==> config.mk <==
export PLATFORM = ihp-sg13g2
export DESIGN_NAME = ternary_frame_engine
export DESIGN_NICKNAME = d
export VERILOG_FILES = /design/src/rtl/ternary_frame_engine.sv
export SDC_FILE = /design/constraint.sdc
export NUM_CORES = 2
export LEC_CHECK = 0
export CORE_MARGIN = 20
export CORE_UTILIZATION = 60
export CTS_CLUSTER_DIAMETER = 30
export DETAILED_ROUTE_END_ITERATION = 10
export DONT_BUFFER_PORTS = 1
export GPL_TIMING_DRIVEN = 0
export PLACE_DENSITY_LB_ADDON = 0.05
export SETUP_SLACK_MARGIN = 0.02
export SLEW_MARGIN = 10
export SYNTH_ARGS = -nofsm -noshare
export SYNTH_HDL_FRONTEND = slang
export SYNTH_SLANG_ARGS = --single-unit
export TNS_END_PERCENT = 5
==> constraint.sdc <==
create_clock -name clk -period 3.8 [get_ports clk]
set_input_delay 0.76 -clock clk [delete_from_list [all_inputs] [get_ports clk]]
set_output_delay 0.76 -clock clk [all_outputs]
set_load 0.01 [all_outputs]
==> src/rtl/ternary_frame_engine.sv <==
`default_nettype none
// ============================================================================
// Module   : ternary_frame_engine
// Brief    : Strided SRAM frame sequencer with PT-5 trit decode and per-lane
//            saturating ternary MAC.
// Revision : 1.0
// ============================================================================
module ternary_frame_engine #(
  parameter int BYTES_PER_WORD = 3,
  parameter int ACC_WIDTH      = 32,
  parameter int SRAM_AW        = 12,
  parameter int RD_LAT         = 1
) (
  input  logic                                      clk,
  input  logic                                      reset_n,
  input  logic                                      start,
  input  logic [SRAM_AW-1:0]                        base_addr,
  input  logic [15:0]                               depth,
  input  logic [7:0]                                stride,
  input  logic [1:0]                                op_mode,
  output logic                                      busy,
  output logic                                      done,
  output logic                                      mode_err,
  output logic                                      decode_err,
  output logic                                      sat,
  output logic                                      mem_rd_en,
  output logic [SRAM_AW-1:0]                        mem_addr,
  input  logic [8*BYTES_PER_WORD-1:0]               weight_word,
  input  logic [8*BYTES_PER_WORD-1:0]               input_word,
  output logic [5*BYTES_PER_WORD*ACC_WIDTH-1:0]     vector_results
);

  localparam int c_LANES = 5 * BYTES_PER_WORD;

  localparam logic [1:0] c_IDLE  = 2'd0;
  localparam logic [1:0] c_ISSUE = 2'd1;
  localparam logic [1:0] c_DRAIN = 2'd2;
  localparam logic [1:0] c_DONE  = 2'd3;

  localparam logic [1:0] c_MAC_CLR = 2'd0;
  localparam logic [1:0] c_ELEM    = 2'd2;
  localparam logic [1:0] c_RSVD    = 2'd3;

  localparam logic signed [ACC_WIDTH-1:0] c_ACC_MAX  = {1'b0, {(ACC_WIDTH-1){1'b1}}};
  localparam logic signed [ACC_WIDTH-1:0] c_ACC_MIN  = {1'b1, {(ACC_WIDTH-1){1'b0}}};
  localparam logic signed [ACC_WIDTH-1:0] c_ACC_ONE  = ACC_WIDTH'(1);
  localparam logic signed [ACC_WIDTH-1:0] c_ACC_NEG1 = {ACC_WIDTH{1'b1}};

  // Returns {neg, pos} for base-3 digit k of a byte (digit 1 -> +1, 2 -> -1).
  function automatic logic [1:0] pt5_trit(input logic [7:0] b, input int k);
    logic [7:0] q;
    logic [7:0] d;
    q = b;
    for (int i = 0; i < k; i++) q = q / 8'd3;
    d = q % 8'd3;
    return {d == 8'd2, d == 8'd1};
  endfunction

  logic [1:0]           r_state;
  logic [SRAM_AW-1:0]   r_addr;
  logic [15:0]          r_left;
  logic [7:0]           r_stride;
  logic [1:0]           r_mode;
  logic [RD_LAT-1:0]    r_vld;
  logic                 r_mode_err;
  logic                 r_decode_err;
  logic                 r_sat;

  logic                 w_rd;
  logic                 w_upd;
  logic                 w_clr;
  logic [RD_LAT-1:0]    w_vld_next;
  logic [BYTES_PER_WORD-1:0] w_bad;
  logic [c_LANES-1:0]   w_sat_hit;

  assign w_rd  = (r_state == c_ISSUE);
  assign w_upd = r_vld[RD_LAT-1];
  assign w_clr = (r_state == c_IDLE) && start && (op_mode == c_MAC_CLR);

  generate
    if (RD_LAT == 1) begin : g_vld_one
      assign w_vld_next = w_rd;
    end else begin : g_vld_multi
      assign w_vld_next = {r_vld[RD_LAT-2:0], w_rd};
    end
  endgenerate

  always_ff @(posedge clk or negedge reset_n) begin
    if (!reset_n) begin
      r_state      <= c_IDLE;
      r_addr       <= '0;
      r_left       <= '0;
      r_stride     <= '0;
      r_mode       <= '0;
      r_vld        <= '0;
      r_mode_err   <= 1'b0;
      r_decode_err <= 1'b0;
      r_sat        <= 1'b0;
    end else begin
      r_vld <= w_vld_next;
      case (r_state)
        c_IDLE: begin
          if (start) begin
            if (op_mode == c_RSVD) begin
              r_mode_err <= 1'b1;
            end else begin
              r_addr       <= base_addr;
              r_left       <= depth;
              r_stride     <= stride;
              r_mode       <= op_mode;
              r_mode_err   <= 1'b0;
              r_decode_err <= 1'b0;
              r_sat        <= 1'b0;
              r_state      <= (depth == 16'd0) ? c_DONE : c_ISSUE;
            end
          end
        end
        c_ISSUE: begin
          r_addr <= r_addr + SRAM_AW'(r_stride);
          r_left <= r_left - 16'd1;
          if (r_left == 16'd1) r_state <= c_DRAIN;
        end
        c_DRAIN: begin
          if (w_vld_next == '0) r_state <= c_DONE;
        end
        default: r_state <= c_IDLE;
      endcase
      // Pipeline is always empty in IDLE, so these never race the clear above.
      if (w_upd && (|w_bad))     r_decode_err <= 1'b1;
      if (w_upd && (|w_sat_hit)) r_sat        <= 1'b1;
    end
  end

  generate
    for (genvar j = 0; j < BYTES_PER_WORD; j++) begin : g_byte
      logic [7:0] w_wb;
      logic [7:0] w_xb;
      assign w_wb     = weight_word[j*8 +: 8];
      assign w_xb     = input_word[j*8 +: 8];
      assign w_bad[j] = (w_wb > 8'd242) || (w_xb > 8'd242);

      for (genvar k = 0; k < 5; k++) begin : g_trit
        logic [1:0]                  w_wt;
        logic [1:0]                  w_xt;
        logic                        w_p_pos;
        logic                        w_p_neg;
        logic signed [ACC_WIDTH-1:0] r_acc;

        assign w_wt    = (w_wb > 8'd242) ? 2'b00 : pt5_trit(w_wb, k);
        assign w_xt    = (w_xb > 8'd242) ? 2'b00 : pt5_trit(w_xb, k);
        assign w_p_pos = (w_wt[0] & w_xt[0]) | (w_wt[1] & w_xt[1]);
        assign w_p_neg = (w_wt[0] & w_xt[1]) | (w_wt[1] & w_xt[0]);
        assign w_sat_hit[j*5+k] = (r_mode != c_ELEM) &&
                                  ((w_p_pos && r_acc == c_ACC_MAX) ||
                                   (w_p_neg && r_acc == c_ACC_MIN));

        always_ff @(posedge clk or negedge reset_n) begin
          if (!reset_n) begin
            r_acc <= '0;
          end else if (w_clr) begin
            r_acc <= '0;
          end else if (w_upd) begin
            if (r_mode == c_ELEM)
              r_acc <= w_p_pos ? c_ACC_ONE : (w_p_neg ? c_ACC_NEG1 : '0);
            else if (!w_sat_hit[j*5+k] && w_p_pos)
              r_acc <= r_acc + c_ACC_ONE;
            else if (!w_sat_hit[j*5+k] && w_p_neg)
              r_acc <= r_acc + c_ACC_NEG1;
          end
        end

        assign vector_results[(j*5+k)*ACC_WIDTH +: ACC_WIDTH] = r_acc;
      end
    end
  endgenerate

  assign busy       = (r_state != c_IDLE);
  assign done       = (r_state == c_DONE);
  assign mem_rd_en  = w_rd;
  assign mem_addr   = r_addr;
  assign mode_err   = r_mode_err;
  assign decode_err = r_decode_err;
  assign sat        = r_sat;

endmodule
`default_nettype wire

======== Yosys cells after proc, flatten, opt, wreduce, memory -nomap -nowiden ========
Index checks and enable logic that the tools add are counted.
storage, ports and cells
  register bits ........................... 524
  word-level logic and storage cells ...... 621
operators by class
  add/sub/neg operators ................... 32
  divide/modulo/power cells ............... 54
  $lt $le $gt $ge ......................... 6
  equality and inequality tests ........... 102
  multiplexer cells ....................... 152
  bitwise gates (word level) .............. 91
  reductions and logical operators ........ 160
operators with widths
  operator                                               number
  2-to-1 mux 32 bit                                      105
  equality test 32 bit (second input constant)           30
  adder 32 x 1 -> 32 bit (second input constant)         15
  adder 32 x 2 -> 32 bit (second input constant)         15
  equality test 8 x 1 -> 1 bit (second input constant)   30
  equality test 8 x 2 -> 1 bit (second input constant)   30
  remainder unit 8 x 2 -> 8 bit (second input constant)  30
  divider 8 x 2 -> 8 bit (second input constant)         24
  logical AND 1 bit                                      79
  2-to-1 mux 2 bit                                       34
  bitwise AND 1 bit                                      60
  nonzero test 4 bit                                     15
  greater-than comparator 8 bit (second input constant)  6
  2-to-1 mux 16 bit                                      2
  one-hot mux 16 bit (2 select lines)                    1
  AND reduction 2 bit                                    16
  OR 1 bit                                               30
  2-to-1 mux 12 bit                                      2
  one-hot mux 12 bit (2 select lines)                    1
  logical OR 1 bit                                       18
  equality test 16 x 1 -> 1 bit (second input constant)  1
  zero test 16 bit                                       1
  subtractor 16 x 1 -> 16 bit (second input constant)    1
  zero test 1 bit                                        15
  other kinds (13)                                       36

======== Logic depth before layout (Yosys ltp) ========
  word-level depth ........................ 19
  mapped depth ............................ 28

======== Least setup slack after synthesis ========
OpenSTA, ideal clock, no wires.
  path type ............................... input to register
  from .................................... input port input_word[19]
  to ...................................... register g_byte[2].g_trit[2].r_acc[30]
  arrival ................................. 3.343 ns
  path slack .............................. 0.330 ns
  stages .................................. 27
  cell sequence ........................... buf_8 nor2b_1 buf_8 a22oi_1 o21ai_1 a221oi_1 buf_4 and2_1 buf_4 a21o_1 buf_8 and3_2 buf_4 a221oi_1 buf_4 nor2b_1 buf_8 or4_1 buf_4 nand2_2 a221oi_1 a21o_1 buf_8 buf_8 buf_8 a21o_1 a22oi_1
on the way
  longest elaborated chain between the ends .. 16
  elaborated cells between the ends (all ways) .. 28
  those cells by class .................... div: 3; order compare: 1; eq/ne: 2; mux: 7; bitwise: 6; reduce/logical: 9
RTL lines
  element                                                                       RTL line  source
  start, declared                                                               29        input logic [8*BYTES_PER_WORD-1:0] input_word,
  divider 8 x 2 -> 8 bit (2 in series)                                          54        for (int i = 0; i < k; i++) q = q / 8'd3;
  remainder unit 8 x 2 -> 8 bit                                                 55        d = q % 8'd3;
  equality test 8 x 1 -> 1 bit or equality test 8 x 2 -> 1 bit (tied branches)  56        return {d == 8'd2, d == 8'd1};
  2-to-1 mux 2 bit (*)                                                          150       assign w_xt = (w_xb > 8'd242) ? 2'b00 : pt5_trit(w_xb, k);
  bitwise AND 1 bit, on equally long branches                                   151, 152
  OR 1 bit, on equally long branches                                            151, 152
  logical AND 1 bit, on equally long branches                                   154, 155
  logical OR 1 bit                                                              154       ((w_p_pos && r_acc == c_ACC_MAX) ||
  logical AND 1 bit                                                             153       assign w_sat_hit[j*5+k] = (r_mode != c_ELEM) &&
  zero test 1 bit                                                               165, 167
  logical AND 1 bit                                                             165       else if (!w_sat_hit[j*5+k] && w_p_pos)
  2-to-1 mux 32 bit                                                             165
  2-to-1 mux 32 bit                                                             163       if (r_mode == c_ELEM)
  2-to-1 mux 32 bit                                                             162       end else if (w_upd) begin
  2-to-1 mux 32 bit                                                             160       end else if (w_clr) begin
  end signal, assigned                                                          164       r_acc <= w_p_pos ? c_ACC_ONE : (w_p_neg ? c_ACC_NEG1 : '0);
  end signal, assigned                                                          166       r_acc <= r_acc + c_ACC_ONE;
  end signal, assigned                                                          168       r_acc <= r_acc + c_ACC_NEG1;
  end, declared                                                                 147       logic signed [ACC_WIDTH-1:0] r_acc;
Every way passes the cells marked *; elsewhere a longest branch is shown, timed or not. The select of a mux whose other input is x is not followed.
A chain may end at the register's enable or synchronous reset.

======== Final worst setup path ========
  from .................................... input port weight_word[7]
  to ...................................... register g_byte[0].g_trit[2].r_acc[16]
on the way
  longest elaborated chain between the ends .. 16
  elaborated cells between the ends (all ways) .. 28
  those cells by class .................... div: 3; order compare: 1; eq/ne: 2; mux: 7; bitwise: 6; reduce/logical: 9
RTL lines
  element                                                                       RTL line  source
  start, declared                                                               28        input logic [8*BYTES_PER_WORD-1:0] weight_word,
  divider 8 x 2 -> 8 bit (2 in series)                                          54
  remainder unit 8 x 2 -> 8 bit                                                 55
  equality test 8 x 1 -> 1 bit or equality test 8 x 2 -> 1 bit (tied branches)  56
  2-to-1 mux 2 bit (*)                                                          149       assign w_wt = (w_wb > 8'd242) ? 2'b00 : pt5_trit(w_wb, k);
  bitwise AND 1 bit, on equally long branches                                   151, 152
  OR 1 bit, on equally long branches                                            151, 152
  logical AND 1 bit, on equally long branches                                   154, 155
  logical OR 1 bit                                                              154
  logical AND 1 bit                                                             153
  zero test 1 bit                                                               165, 167
  logical AND 1 bit                                                             165
  2-to-1 mux 32 bit                                                             165
  2-to-1 mux 32 bit                                                             163
  2-to-1 mux 32 bit                                                             162
  2-to-1 mux 32 bit                                                             160
  end signal, assigned                                                          164
  end signal, assigned                                                          166
  end signal, assigned                                                          168
  end, declared                                                                 147
Marks and branches as above.

==> flow_summary.toml <==
[worst_setup_path]
crit_buf_inv = 13
worst-endpoint-arrival_ps = 4100
cp_common_cell = "buf_2"
cpMaxStageDelayCell = "a22oi_1"
cp.required_ps = 4090
path_max_fanout = 8
slowest_delay_ps = 470
reg2reg_to = "g_byte[2].g_trit[0].r_acc[23]"
r2r_cells = 17
crit_type = "input pin to flip-flop"
reg2reg_slack_ps = 160
start_kind = "input pin"
r2r_start = "r_mode[1]"
critPathTopFamily = "buffers and inverters"
crit_path_end_kind = "flip-flop"

[outcome]
violations = "max-fanout violations, negative setup slack"
status = "finished, violations left"

[yosys]
synth_seq_area_share_pct = 26.6
synthSimpleGateAreaFrac_pct = 30.8
synthMuxAreaShare_pct = 3.82
synth-compound-area-share_pct = 22.8
synth_xor_area_share_pct = 0.707
syn_area_um2 = 96500
synth_cell_types = 42
synth_seq_cells = 524
syn-num-nets = 7849
synthCells = 7760
synthFlopType = "dfrbpq_1"
synth_comb_area_leader = "simple AND/OR/NAND/NOR gates"
yosys_warnings = 1
avgSynthCellArea_um2 = 12.4

[sta]
drv_fanout = 2
relSlewSlack_pct = 54.6
finalSetupViolations = 1
maxSlewViolCount = 0
fmax_mhz = 263
min_period_ps = 3810
rsz0062_at_grt = "true"
worstMarginPinSlew_ps = 1140
holdWs_ps = 310
min_period_over_period_pct = 100
hold_viol_final = 0
worst_slack_ps = -8.65
fin_worst_skew_ps = 22.3

[hold_path]
hold-path-cell-count = 2
hold_path_end = "r_left[8]"
hold_start = "r_left[8]"
hp-class = "flip-flop to flip-flop"

[die]
die_h_um = 441
die_x_um = 441
num_rows = 105
core_um2 = 159000
taps = 0
start_util_pct = 60.7
die_area_um2 = 195000
ios = 587

[global_routing]
first_global_vias = 56583
grt_pass1_wl_um = 428000
grt_max_degree = 525
grt.total_usage_pct = 18.7
grt-ovfl-total = 0
antenna_found_initial = 1

[clock_tree]
cts_max_path_buffers = 4
cts.sinks = 524
cts_buffers = 221
h-tree-depth = 5
ctsHoldBuffers = 0
clock_latency_ps = 420
clk_pin_slew_ps = 20
cts_tree = "built"
clockRootBuffer = "buf_16"

[place]
gp_congestion = 0.558
dp_hpwl_um = 230000
portBuffers = 0
dp_cells = 8188
post-place-ws_ps = -1360

[route]
vias_per_cell = 7.25
wl_um = 297000
first_pass_iters = 5
drtIter0Drc = 5882
drcViolationCount = 0
ant_nets = 0
vias = 63039
wl_per_cell_um = 34.2

[final_layout]
drive_gt1_share_pct = 14.6
nNetsFinal = 8652
multi_input_area_um2 = 56500
ff_latch_area_um2 = 25700
area_growth_pct = 18.8
layoutNonFillerInstCount = 8698
fillerInstances = 7574

[power_and_ir_drop]
irDropWorstVdd_uv = 18600
p_leak_nw = 3670
power_density_nw_per_um2 = 367

[job]
maxCapViolations = 0
==> metal layers <==
layer   vias to the layer above  track usage, %  wire (µm)
Metal5                        -           0.312       2170
Metal4                      170            2.80      34500
Metal3                     4288            29.5     131000
Metal2                    29453            43.6     130000
Metal1                    29128               -          -
==> flip-flops by register name, summed over array words and instances, names as in the netlist <==
signal / cells
r_mode: 2
sat: 1
r_stride: 8
mode_err: 1
decode_err: 1
r_vld: 1
r_left: 16
r_state: 2
g_byte.g_trit.r_acc: 480
mem_addr: 12
==> stage by stage <==
stage	utilization, %	setup TNS, ps	total power, mW	area [µm²]
detailed placement	62.6	-413460	28.2	99600
floorplan	-	0	22.5	96500
global route	72.1	-322	43.9	115000
finish	72.1	-8.65	42.1	115000
global placement	60.7	-47730	27.0	96500
CTS	70.7	-26.7	41.1	113000
==> cells in the final DEF, fill, tap and decap left out, types with 36 or more instances in the layout <==
master and n:
nor4_1 139, a21oi_1 449, or3_1 66, nand2_1 482, nand2b_1 170, inv_1 451, buf_16 245, a21o_1 300
or4_1 70, nor2_1 638, o21ai_1 823, buf_4 278, nor2b_1 119, buf_8 161, nand3b_1 67, buf_2 362
dfrbpq_1 524, nand3_1 351, mux2_1 193, a22oi_1 386, and2_1 227, nand4_1 163, and3_1 94, nor3_1 342
inv_2 56, and4_1 71, or2_1 105, a221oi_1 144, buf_1 1006, xnor2_1 36
==> cell usage after synthesis (all sizes together), types with 105 or more instances <==
master | number | share of area, %
a21o | 301 | 4.0
a21oi | 481 | 4.6
a221oi | 144 | 2.2
a22oi | 386 | 4.3
and2 | 227 | 2.1
buf | 1219 | 13
dfrbpq | 524 | 27
inv | 414 | 2.4
mux2 | 201 | 3.8
nand2 | 491 | 3.7
nand2b | 179 | 1.7
nand3 | 351 | 3.3
nand4 | 163 | 1.8
nor2 | 660 | 5.0
nor2b | 138 | 1.3
nor3 | 367 | 3.5
nor4 | 164 | 2.0
o21ai | 823 | 7.7
or2 | 105 | 0.99
==> worst max-delay path by stage <==
stage / from / to / slack (ps) / cells after the start
2_1_floorplan: input_word[19] / g_byte[2].g_trit[2].r_acc[30] / 330 / 27
3_3_place_gp: input_word[21] / g_byte[2].g_trit[0].r_acc[3] / -410 / 24
3_5_place_dp: input_word[4] / g_byte[0].g_trit[1].r_acc[6] / -1360 / 25
4_1_cts: weight_word[21] / g_byte[2].g_trit[2].r_acc[30] / -30 / 31
5_1_grt: g_byte[2].g_trit[0].r_acc[2] / g_byte[2].g_trit[0].r_acc[22] / -60 / 24
6_report: weight_word[7] / g_byte[0].g_trit[2].r_acc[16] / -9 / 26
==> layout make-up <==
class / instances / area share, %
inverter: 414 / 1.99
clock buffer: 253 / 9.64
timing repair buffer: 588 / 5.07
multi-input combinational: 5603 / 49.3
buffer: 1211 / 11.0
sequential: 524 / 22.4
antenna: 1 / 0.00475
clock inverter: 104 / 0.611
==> worst register-to-register path: cells and delay by family, from the launching register on <==
kind | cells | stage delay, ps
flops | 1 | 160
simple gates | 4 | 400
buf+inv | 13 | 2970
==> logic make-up (layout without fill, tap and decap cells) <==
| kind of cell | after synthesis | count (layout) |
|---|---|---|
| AO/OA/AOI/OAI | 2135 | 2135 |
| XOR/XNOR | 47 | 47 |
| buffers and inverters | 1633 | 2570 |
| flip-flops | 524 | 524 |
| multiplexers | 202 | 202 |
| other | 0 | 1 |
| AND/OR/NAND/NOR | 3219 | 3219 |
==> report_power, final <==
| group | total, mW | internal, mW | switching [mW] |
|---|---|---|---|
| logic | 16.6 | 6.48 | 10.1 |
| registers | 12.9 | 10.7 | 2.25 |
| clock network | 12.6 | 9.40 | 3.17 |
==> what timing repair did <==
item,4_1_cts,5_1_grt
pin swaps,48,93
resized for setup,199,275
gates cloned,0,0
setup endpoints to repair,463,450
hold endpoints to repair,0,0
setup buffers,64,95
Power figures use the tool's default switching activity.
